===== src/rtl/gzip_input_arbiter_pkg.sv =====
// Shared constants and types for the gzip input arbiter.
// A beat is {last, byte}; the last flag sits in the top bit.
package gzip_input_arbiter_pkg;

    localparam int IN_DW       = 9;
    localparam int IN_LAST_BIT = 8;

    typedef enum logic {
        IDLE = 1'b0,
        LOCK = 1'b1
    } arb_state_t;

endpackage


===== src/rtl/gzip_input_arbiter_if.sv =====
// Requester-side and compressor-side handshake bundle for the gzip input arbiter.
// The slave modport is the arbiter's view; master is the environment's view.
interface gzip_input_arbiter_if
    import gzip_input_arbiter_pkg::*;
#(
    parameter int N_REQ = 4,
    parameter int SW    = 2
);

    logic [N_REQ-1:0]       i_en;
    logic [N_REQ*IN_DW-1:0] i_data;
    logic [N_REQ-1:0]       i_rdy;
    logic                   o_rdy;
    logic                   o_en;
    logic [IN_DW-1:0]       o_data;
    logic [SW-1:0]          o_src;
    logic                   busy;

    modport slave (
        input  i_en, i_data, o_rdy,
        output i_rdy, o_en, o_data, o_src, busy
    );

    modport master (
        output i_en, i_data, o_rdy,
        input  i_rdy, o_en, o_data, o_src, busy
    );

endinterface


===== src/rtl/gzip_input_arbiter_fifo2_tagged.sv =====
// Two-entry ready/valid buffer carrying a {src, data} payload.
// Outputs come straight from registers, so a pushed beat appears one cycle later.
module fifo2_tagged #(
    parameter int W = 11
) (
    input  logic         clk,
    input  logic         rst,
    input  logic         in_en,
    input  logic [W-1:0] in_data,
    output logic         in_rdy,
    output logic         out_en,
    output logic [W-1:0] out_data,
    input  logic         out_rdy
);

    logic [W-1:0] mem [2];
    logic         wr_ptr;
    logic         rd_ptr;
    logic [1:0]   count;
    logic         push;
    logic         pop;

    assign in_rdy   = (count != 2'd2);
    assign out_en   = (count != 2'd0);
    assign out_data = mem[rd_ptr];
    assign push     = in_en & in_rdy;
    assign pop      = out_en & out_rdy;

    // Entries are cleared on reset so the output bus reads zero until the first beat.
    always_ff @(posedge clk) begin
        if (rst) begin
            mem[0] <= '0;
            mem[1] <= '0;
            wr_ptr <= 1'b0;
            rd_ptr <= 1'b0;
            count  <= 2'd0;
        end else begin
            if (push) begin
                mem[wr_ptr] <= in_data;
                wr_ptr      <= ~wr_ptr;
            end
            if (pop) begin
                rd_ptr <= ~rd_ptr;
            end
            case ({push, pop})
                2'b10:   count <= count + 2'd1;
                2'b01:   count <= count - 2'd1;
                default: count <= count;
            endcase
        end
    end

endmodule


===== src/rtl/gzip_input_arbiter.sv =====
// Round-robin arbiter sharing the compressor input among N_REQ requesters.
// A grant is held until the requester's last beat is accepted, so files never interleave.
module gzip_input_arbiter
    import gzip_input_arbiter_pkg::*;
#(
    parameter int N_REQ = 4,
    parameter int SW    = 2
) (
    input logic                clk,
    input logic                rst,
    gzip_input_arbiter_if.slave bus
);

    arb_state_t            state;
    logic [SW-1:0]         gnt;
    logic [SW-1:0]         last_gnt;

    logic [2*N_REQ-1:0]    en_twice;
    logic [SW:0]           start;
    logic [N_REQ-1:0]      rot;
    logic [SW-1:0]         offset;
    logic [SW:0]           pick_sum;
    logic [SW-1:0]         pick;

    logic [IN_DW-1:0]      beat;
    logic                  push;
    logic                  buf_in_rdy;
    logic                  buf_out_en;
    logic [SW+IN_DW-1:0]   buf_out;

    // Rotate requests so last_gnt+1 lands at bit 0, take the lowest set bit, then rotate back.
    always_comb begin
        en_twice = {bus.i_en, bus.i_en};
        start    = {1'b0, last_gnt} + (SW+1)'(1);
        rot      = N_REQ'(en_twice >> start);
        offset   = '0;
        for (int i = N_REQ - 1; i >= 0; i--) begin
            if (rot[i]) begin
                offset = SW'(i);
            end
        end
        pick_sum = start + {1'b0, offset};
        pick     = (pick_sum >= (SW+1)'(N_REQ)) ? SW'(pick_sum - (SW+1)'(N_REQ))
                                                 : SW'(pick_sum);
    end

    assign beat = bus.i_data[IN_DW*gnt +: IN_DW];
    assign push = (state == LOCK) & bus.i_en[gnt] & buf_in_rdy;

    always_comb begin
        bus.i_rdy = '0;
        if (state == LOCK) begin
            bus.i_rdy[gnt] = buf_in_rdy;
        end
    end

    // last_gnt starts at N_REQ-1 so requester 0 is first in line after reset.
    always_ff @(posedge clk) begin
        if (rst) begin
            state    <= IDLE;
            gnt      <= '0;
            last_gnt <= SW'(N_REQ - 1);
        end else begin
            case (state)
                IDLE: begin
                    if (|bus.i_en) begin
                        gnt   <= pick;
                        state <= LOCK;
                    end
                end
                LOCK: begin
                    if (push && beat[IN_LAST_BIT]) begin
                        last_gnt <= gnt;
                        state    <= IDLE;
                    end
                end
                default: state <= IDLE;
            endcase
        end
    end

    fifo2_tagged #(
        .W(SW + IN_DW)
    ) u_buf (
        .clk      (clk),
        .rst      (rst),
        .in_en    (push),
        .in_data  ({gnt, beat}),
        .in_rdy   (buf_in_rdy),
        .out_en   (buf_out_en),
        .out_data (buf_out),
        .out_rdy  (bus.o_rdy)
    );

    assign bus.o_en   = buf_out_en;
    assign bus.o_data = buf_out[IN_DW-1:0];
    assign bus.o_src  = buf_out[IN_DW +: SW];
    assign bus.busy   = (state == LOCK) | buf_out_en;

endmodule


===== src/flat_wrapper.sv =====
// flat-port wrapper written by rule: the top's interface ports become plain ports
module gzip_input_arbiter_flat import gzip_input_arbiter_pkg::*;
#(
    parameter int N_REQ = 4,
    parameter int SW    = 2
)
  (clk, rst, bus_i_en, bus_i_data, bus_o_rdy, bus_i_rdy, bus_o_en, bus_o_data, bus_o_src, bus_busy);
  gzip_input_arbiter_if #(.N_REQ(N_REQ), .SW(SW)) bus_i ();
  input logic clk;
  input logic rst;
  input wire logic [$bits(bus_i.i_en)-1:0] bus_i_en;
  input wire logic [$bits(bus_i.i_data)-1:0] bus_i_data;
  input wire logic [$bits(bus_i.o_rdy)-1:0] bus_o_rdy;
  output wire logic [$bits(bus_i.i_rdy)-1:0] bus_i_rdy;
  output wire logic [$bits(bus_i.o_en)-1:0] bus_o_en;
  output wire logic [$bits(bus_i.o_data)-1:0] bus_o_data;
  output wire logic [$bits(bus_i.o_src)-1:0] bus_o_src;
  output wire logic [$bits(bus_i.busy)-1:0] bus_busy;
  assign bus_i.i_en = bus_i_en;
  assign bus_i.i_data = bus_i_data;
  assign bus_i.o_rdy = bus_o_rdy;
  assign bus_i_rdy = bus_i.i_rdy;
  assign bus_o_en = bus_i.o_en;
  assign bus_o_data = bus_i.o_data;
  assign bus_o_src = bus_i.o_src;
  assign bus_busy = bus_i.busy;
  gzip_input_arbiter #(.N_REQ(N_REQ), .SW(SW)) u_core (.clk(clk), .rst(rst), .bus(bus_i));
endmodule

===== config.mk =====
export PLATFORM = asap7
export DESIGN_NAME = gzip_input_arbiter_flat
export DESIGN_NICKNAME = d
export VERILOG_FILES = /design/src/rtl/gzip_input_arbiter_pkg.sv /design/src/rtl/gzip_input_arbiter_if.sv /design/src/rtl/gzip_input_arbiter_fifo2_tagged.sv /design/src/rtl/gzip_input_arbiter.sv /design/src/flat_wrapper.sv
export SDC_FILE = /design/constraint.sdc
export NUM_CORES = 1
export LEC_CHECK = 0
export BUFFER_PORTS_ARGS = -buffer_cell BUFx2_ASAP7_75t_R
export CAP_MARGIN = 5
export CORE_ASPECT_RATIO = 0.7
export CORE_MARGIN = 1
export CORE_UTILIZATION = 54
export CORNER = TC
export CTS_CLUSTER_SIZE = 14
export DETAILED_ROUTE_END_ITERATION = 10
export PLACE_DENSITY_LB_ADDON = 0.08
export SLEW_MARGIN = 20
export SYNTH_ARGS = -nofsm -noshare
export SYNTH_HDL_FRONTEND = slang
export SYNTH_SLANG_ARGS = --single-unit

===== constraint.sdc =====
# times in ps, capacitances in fF
create_clock -name clk -period 330 [get_ports clk]
set_input_delay 66 -clock clk [delete_from_list [all_inputs] [get_ports clk]]
set_output_delay 66 -clock clk [all_outputs]
set_load 2 [all_outputs]

==> results.sh, run 1 <==
export IMPL_cp_required_ps=264
export IMPL_drive_gt1_share_pct=47.7
export IMPL_drt_total_wl_um=603
export IMPL_io_pins=60
export IMPL_synth_cell_types=28
export IMPL_dieArea_um2=91.5
export IMPL_post_place_ws_ps=22.2
export IMPL_n_antenna_cell=0
export IMPL_synth_seq_cells=32
export IMPL_netlist_instances=264
export IMPL_worstReg2RegStart="u_core.gnt[0]"
export IMPL_powerDensity_nw_per_um2=13100
export IMPL_synth_top_cell_by_area="DFFHQNx1"
export IMPL_worst_path_max_fanout=5
export IMPL_num_vias=2429
export IMPL_synth_warnings=1
export IMPL_place_gp_congestion=0.510
export IMPL_ant_nets=0
export IMPL_cts_hold_buf=0
export IMPL_setup_viol=0
export IMPL_first_pass_iters=2
export IMPL_numClockSinks=32
export IMPL_vias_per_cell=6.62
export IMPL_cts_tree="done"
export IMPL_portBuffers=59
export IMPL_ys_seq_area_share_pct=30.4
export IMPL_synth_async_reset_ratio_pct=0
export IMPL_crit_path_cell_trace="INVx1, AO21x1, OR3x1, INVx1, BUFx2"
export IMPL_drc=0
export IMPL_max_freq_mhz=3150
export IMPL_dpl_hpwl_um=472
export IMPL_min_delay_start="bus_o_rdy"
export IMPL_synth_top_area_share_pct=30.4
export IMPL_end_kind="output port"
export IMPL_h_tree_depth=2
export IMPL_synthTopCellsByArea="DFFHQNx1, AO21x1, NAND2x1"
export IMPL_whs_endpoint="u_core.u_buf.count[1]"
export IMPL_dr_wl_m3_um=239
export IMPL_finalClockSkew_ps=5.23
export IMPL_worst_slew_pin_slew_ps=87.1
export IMPL_setup_ws_ps=12.3
export IMPL_relSlewSlack_pct=72.8
export IMPL_cts_buffers=5
export IMPL_cpMostUsedCell="INVx1"
export IMPL_coreArea_um2=55.7
export IMPL_grt_pass1_vias=2199
export IMPL_hold_viol=0
export IMPL_rrSetupSlack_ps=30
export IMPL_overflow=0
export IMPL_drv_cap=0
export IMPL_rr_endpoint="u_core.u_buf.mem[0][9]"
export IMPL_crit_path_start_kind="flop"
export IMPL_hold_class="in -> reg"
export IMPL_rows=23
export IMPL_synth_most_common_cell="DFFHQNx1"
export IMPL_placedCellCount=357
export IMPL_highest_layer="M5"
export IMPL_clockBufferDepth=2
export IMPL_critPathKind="reg -> out"
export IMPL_synth_nets=307
export IMPL_wl_m2_um=248
export IMPL_clk_latency_ps=52
export IMPL_synth_flop_cell="DFFHQNx1"
export IMPL_synth_common_cells="DFFHQNx1, AO21x1, INVx1, NAND2x1"
export IMPL_rsz0062_at_grt="no"
export IMPL_root_buffer="BUFx2"
export IMPL_die_w_um=11.0
export IMPL_cpPeakStageDelay_ps=66
export IMPL_final_min_clock_period_ps=318
export IMPL_stdcell_count=367
export IMPL_final_nets=363
export IMPL_p_leak_nw=32.8
export IMPL_r2r_cells=6
export IMPL_area_growth_pct=17.8
export IMPL_min_path_cells=3
export IMPL_wl_m4_um=89
export IMPL_die_h_um=8.31
export IMPL_grt_pass1_wl_um=1000
export IMPL_finalCritPeriodShare_pct=96.3
export IMPL_irDropWorstVdd_mv=5.56
export IMPL_avgSynthCellArea_um2=0.116
export IMPL_grt_max_degree=24
export IMPL_wl_per_cell_um=1.64
export IMPL_fin_setup_tns_ps=0
export IMPL_whs_ps=42.9
export IMPL_first_iter_violations=16
export IMPL_slew_viol_final=0
export IMPL_track_usage_pct=8.48
export IMPL_synth_area_um2=30.7
export IMPL_cp_arrival_ps=252
export IMPL_outcome="finished clean"
export IMPL_initial_utilization_pct=55.2
export IMPL_crit_slowest_cell="DFFHQNx1"
export IMPL_clk_pin_slew_ps=33
[state kept, by name, indices dropped and copies added, names as in the netlist, named ones only]
signal	cells
u_core.u_buf.mem	22
u_core.gnt	2
u_core.last_gnt	2
u_core.u_buf.count	2
u_core.state	1
u_core.u_buf.rd_ptr	1
u_core.u_buf.wr_ptr	1
[routing by layer]
metal,vias up,track usage [%]
M6,0,0
M7,-,0
M2,1241,20.1
M1,1004,-
M4,31,4.51
M3,153,14.2
M5,0,3.04
[through the flow]
stage / util [%] / total power (W) / area [µm²]
after floorplan: - / 0.000366 / 30.7
after global placement: 63.4 / 0.000405 / 35.3
after detailed placement: 63.4 / 0.000406 / 35.3
after CTS: 64.7 / 0.000473 / 36.0
after global routing: 65.0 / 0.000491 / 36.2
final: 65.0 / 0.000474 / 36.2
[worst max path at each step]
stage,start,end,slack (ps),cells after the start
finish,u_core.u_buf.count[1],bus_i_rdy[3],12,5
global route,u_core.gnt[0],bus_i_rdy[1],5,4
CTS,u_core.gnt[0],bus_i_rdy[1],9,4
detailed placement,bus_i_en[3],u_core.u_buf.mem[0][10],22,6
global placement,bus_i_en[3],u_core.u_buf.mem[0][9],24,6
floorplan,u_core.gnt[0],u_core.u_buf.mem[0][10],64,8
[layout by cell type, fill, tap and decap left out, types with 7 or more instances in the layout]
cell	n
AND3x1	15
AO22x2	11
AND2x2	20
INVx1	26
NOR2x1	17
DFFHQNx1	31
BUFx3	9
OA21x2	20
OA211x2	7
BUFx2	65
AO21x1	31
NAND2x1	24
OR2x2	10
[worst max-delay path: cells and delay by family (launching register included)]
family | cells | cell delay (ps)
simple gates | 1 | 35
flops | 1 | 66
buf+inv | 3 | 59
compound gates | 1 | 39
[final cells by class]
type                       count  area (µm²)
multi-input combinational    185        18.4
inverter                      27        1.20
sequential                    32        9.35
fill                         322        19.5
clock inverter                 1      0.0729
tap                           46        1.34
clock buffer                   7       0.642
timing repair buffer          69        5.23
[report_power, final]
group / switching [W] / leakage [nW] / internal [W] / total (W)
logic: 0.000111 / 24.9 / 0.000129 / 0.000240
clock network: 0.0000391 / 0.793 / 0.0000322 / 0.0000713
registers: 0.0000169 / 7.13 / 0.000146 / 0.000163
[kinds of logic (layout without fill, tap and decap cells)]
| logic type | Yosys count | after routing | share of synthesized area [%] |
|---|---|---|---|
| compound gates | 77 | 77 | 26.6 |
| xor+xnor | 4 | 4 | 2.09 |
| buf+inv | 47 | 104 | 9.82 |
| flops | 32 | 32 | 30.4 |
| simple gates | 104 | 104 | 31.1 |
[repair_timing]
action                                  4_1_cts  5_1_grt
resized for setup                             1        1
endpoints found under the setup margin        1        1
pin swaps                                     0        0
gates cloned                                  0        0
setup buffers                                 0        2
No activity file was read; power rests on OpenSTA's default activity.
==> inputs of run 2 (changes only) <==
Settings changed: CORE_ASPECT_RATIO 0.7 to unset, PLACE_DENSITY set to 0.81, PLACE_DENSITY_LB_ADDON 0.08 to unset.
==> results.sh, run 2 (same netlist as run 1, synthesis figures left out) <==
export IMPL_outcome="finished clean"
export IMPL_track_usage_pct=8.08
export IMPL_crit_path_cell_trace="INVx1, AO21x1, OR3x1, INVx1, BUFx2"
export IMPL_worst_path_max_fanout=5
export IMPL_cp_top_family="flip-flops"
export IMPL_drt_total_wl_um=580
export IMPL_post_route_util_pct=66.1
export IMPL_grt_max_degree=20
export IMPL_critPathKind="reg -> out"
export IMPL_wl_per_cell_um=1.55
export IMPL_cts_hold_buf=0
export IMPL_numClockSinks=32
export IMPL_io_pins=60
export IMPL_crit_slowest_cell="DFFHQNx1"
export IMPL_registers_top_by_ff_count="u_core.u_buf.mem"
export IMPL_hold_class="in -> reg"
export IMPL_relSlewSlack_pct=73.2
export IMPL_first_pass_iters=4
export IMPL_finalClockSkew_ps=3.52
export IMPL_fin_total_pwr_w=0.000462
export IMPL_irDropWorstVdd_mv=2.92
export IMPL_mostFrequentLayoutCells="BUFx2, DFFHQNx1, AO21x1"
export IMPL_dpl_hpwl_um=463
export IMPL_rsz0062_at_grt="no"
export IMPL_initial_utilization_pct=56.1
export IMPL_clk_pin_slew_ps=29
export IMPL_max_freq_mhz=3280
export IMPL_setup_viol=0
export IMPL_coreArea_um2=54.7
export IMPL_overflow=0
export IMPL_n_antenna_cell=0
export IMPL_crit_path_start_kind="flop"
export IMPL_first_iter_violations=45
export IMPL_cp_arrival_ps=239
export IMPL_place_gp_congestion=0.518
export IMPL_clk_latency_ps=49
export IMPL_postCtsSetupBuffers=0
export IMPL_die_w_um=9.54
export IMPL_cts_buffers=5
export IMPL_slew_viol_final=0
export IMPL_dieArea_um2=91.0
export IMPL_drv_cap=0
export IMPL_num_vias=2395
export IMPL_cpMostUsedCell="INVx1"
export IMPL_finalCritPeriodShare_pct=92.3
export IMPL_drive_gt1_share_pct=46.7
export IMPL_fin_area_um2=36.1
export IMPL_vias_per_cell=6.42
export IMPL_grt_pass1_vias=2207
export IMPL_portBuffers=59
export IMPL_placedCellCount=366
export IMPL_rows=27
export IMPL_powerDensity_nw_per_um2=12800
export IMPL_clockBufferDepth=2
export IMPL_hold_viol=0
export IMPL_end_kind="output port"
export IMPL_final_common_cell="BUFx2"
export IMPL_stdcell_count=373
export IMPL_p_leak_nw=32.3
export IMPL_grt_pass1_wl_um=944
export IMPL_largest_reg_flops=22
export IMPL_worst_slew_pin_slew_ps=85.8
export IMPL_cts_tree="done"
export IMPL_final_nets=362
export IMPL_area_growth_pct=17.7
export IMPL_h_tree_depth=2
export IMPL_root_buffer="BUFx2"
export IMPL_ant_nets=0
export IMPL_drc=0
export IMPL_die_h_um=9.54
export IMPL_ctsResizeCount=0
export IMPL_cpPeakStageDelay_ps=64
export IMPL_final_min_clock_period_ps=305
export IMPL_cp_required_ps=264
export IMPL_path_buf_inv=3
export IMPL_post_dp_cell_area_um2=35.5
export IMPL_fin_setup_tns_ps=0
[run 2: layout make-up]
type | count | area [µm²]
fillers | 308 | 18.6
multi-input cells | 185 | 18.4
flip-flops and latches | 32 | 9.33
repair buffers | 68 | 5.09
well taps | 54 | 1.57
inverters | 27 | 1.18
clock buffers | 7 | 0.598
[run 2: worst reg2reg max path, stage delays in order, from the launching register on]
cell      delay (ps)
DFFHQNx1          79
NAND2x1           15
OA211x2           41
OR3x1             53
NOR3x1            48
AO22x2            38
[run 2: path summary, 6_finish.rpt]
check / startpoint / end / depth (start not counted) / slack (ps)
hold / removal: rst / u_core.last_gnt[0] / 2 / 46
setup / recovery: u_core.u_buf.count[1] / bus_i_rdy[3] / 5 / 25
setup reg to reg: u_core.gnt[0] / u_core.u_buf.mem[0][10] / 5 / 45
hold reg to reg: u_core.u_buf.mem[0][0] / u_core.u_buf.mem[0][0] / 2 / 76
[run 2: where the power goes]
group          internal (W)  leakage, nW  switching [W]
clock             0.0000265        0.614      0.0000364
sequential         0.000145         7.07      0.0000184
combinational      0.000127         24.6       0.000108
[run 2: per-stage QoR]
stage	hold WS, ps	setup WS [ps]
final	45.8	25.4
after global routing	41.6	14.1
after CTS	43.6	23.8
after detailed placement	75.7	23.6
after global placement	76.1	28.0
after floorplan	74.1	64.0
[run 2: metal layers]
| metal | wire length (µm) | part of all wire [%] | up-vias | GRT usage, % |
|---|---|---|---|---|
| M7 | 0 | 0 | - | 0 |
| M6 | 0 | 0 | 0 | 0 |
| M5 | 36 | 6.2 | 0 | 3.79 |
| M4 | 63 | 11 | 41 | 3.35 |
| M3 | 261 | 45 | 137 | 14.6 |
| M2 | 220 | 38 | 1216 | 18.0 |
| M1 | - | - | 1001 | - |
==> inputs of run 3 (changes only) <==
Settings changed: BUFFER_PORTS_ARGS -buffer_cell BUFx2_ASAP7_75t_R to -buffer_cell BUFx4_ASAP7_75t_R.
==> results.sh, run 3 (same netlist as run 1, synthesis figures left out) <==
export IMPL_clk_pin_slew_ps=32
export IMPL_end_kind="output port"
export IMPL_crit_path_cell_trace="INVx1, AO21x1, OR3x1, INVx1, BUFx4"
export IMPL_dieArea_um2=91.0
export IMPL_registers_top_by_ff_count="u_core.u_buf.mem"
export IMPL_first_iter_violations=63
export IMPL_initial_utilization_pct=56.1
export IMPL_postCtsSetupBuffers=0
export IMPL_clk_latency_ps=52
export IMPL_wl_per_cell_um=1.66
export IMPL_worst_path_max_fanout=5
export IMPL_critPathKind="reg -> out"
export IMPL_drive_gt1_share_pct=46.5
export IMPL_ant_nets=0
export IMPL_largest_reg_flops=22
export IMPL_overflow=0
export IMPL_mostFrequentLayoutCells="BUFx4, DFFHQNx1, AO21x1"
export IMPL_root_buffer="BUFx2"
export IMPL_crit_slowest_cell="DFFHQNx1"
export IMPL_nFillCells=293
export IMPL_cts_tree="done"
export IMPL_ctsResizeCount=0
export IMPL_cpMostUsedCell="INVx1"
export IMPL_drc=0
export IMPL_post_route_util_pct=69.0
export IMPL_p_leak_nw=35.6
export IMPL_portBuffers=59
export IMPL_wl_m2_um=217
export IMPL_io_pins=60
export IMPL_dpl_hpwl_um=480
export IMPL_grt_pass1_wl_um=1020
export IMPL_fin_area_um2=37.8
export IMPL_track_usage_pct=8.78
export IMPL_finalCritPeriodShare_pct=93.8
export IMPL_cts_hold_buf=0
export IMPL_clockBufferDepth=2
export IMPL_grt_max_degree=22
export IMPL_crit_path_start_kind="flop"
export IMPL_vias_per_cell=6.53
export IMPL_cp_required_ps=264
export IMPL_cts_buffers=5
export IMPL_finalClockSkew_ps=4.99
export IMPL_dr_wl_m3_um=297
export IMPL_h_tree_depth=2
export IMPL_first_pass_iters=4
export IMPL_n_antenna_cell=0
export IMPL_die_w_um=9.54
export IMPL_cp_arrival_ps=244
export IMPL_place_gp_congestion=0.532
export IMPL_numClockSinks=32
export IMPL_grt_pass1_vias=2320
export IMPL_drt_total_wl_um=619
export IMPL_powerDensity_nw_per_um2=12800
export IMPL_relSlewSlack_pct=73.2
export IMPL_wl_m4_um=70
export IMPL_area_growth_pct=23.0
export IMPL_path_buf_inv=3
export IMPL_hold_class="in -> reg"
export IMPL_worst_slew_pin_slew_ps=85.7
export IMPL_cpPeakStageDelay_ps=65
export IMPL_drv_cap=0
export IMPL_final_common_cell="BUFx4"
export IMPL_outcome="finished clean"
export IMPL_slew_viol_final=0
export IMPL_fin_setup_tns_ps=0
export IMPL_max_freq_mhz=3230
export IMPL_num_vias=2429
export IMPL_hold_viol=0
export IMPL_post_dp_cell_area_um2=37.2
export IMPL_irDropWorstVdd_mv=2.93
export IMPL_die_h_um=9.54
export IMPL_cp_top_family="flip-flops"
export IMPL_rows=27
export IMPL_coreArea_um2=54.7
export IMPL_final_min_clock_period_ps=310
export IMPL_rsz0062_at_grt="no"
export IMPL_final_nets=361
export IMPL_setup_viol=0
==> run 3: cell type report <==
cell class                      count  area (µm²)  share of cell area [%]
Inverter                           27        1.18                    3.13
Multi-Input combinational cell    185        18.4                    48.6
Sequential cell                    32        9.33                    24.7
Clock buffer                        7       0.598                    1.58
Timing Repair Buffer               67        6.72                    17.8
Tap cell                           54        1.57                    4.17
==> run 3: routing by layer <==
metal / track usage [%] / share of wire (%)
M7: 0 / 0
M6: 0 / 0
M5: 3.74 / 5.5
M4: 3.54 / 11
M3: 17.3 / 48
M2: 18.4 / 35
==> run 3: power breakdown <==
group / switching [W] / internal (W) / total (W)
Combinational: 0.000108 / 0.000145 / 0.000253
Sequential: 0.0000183 / 0.000145 / 0.000164
Clock: 0.0000386 / 0.0000265 / 0.0000650
Total: 0.000165 / 0.000317 / 0.000482
==> run 3: through the flow <==
stage | power, W | hold WS, ps | setup slack [ps] | std cells
after floorplan | 0.000366 | 74.1 | 64.0 | 264
after global placement | 0.000421 | 76.2 | 29.5 | 365
after detailed placement | 0.000423 | 76.1 | 23.2 | 365
after CTS | 0.000483 | 47.2 | 20.4 | 372
after global routing | 0.000498 | 46.4 | 9.61 | 372
final | 0.000482 | 48.6 | 20.4 | 372
==> run 3: final timing paths <==
path | cells past startpoint | startpoint | endpoint | slack (ps)
setup / recovery | 5 | u_core.u_buf.count[1] | bus_i_rdy[3] | 20
hold / removal | 2 | rst | u_core.u_buf.wr_ptr | 49
setup reg to reg | 5 | u_core.gnt[0] | u_core.u_buf.mem[0][10] | 45
hold reg to reg | 3 | u_core.u_buf.mem[1][1] | u_core.u_buf.mem[1][1] | 76
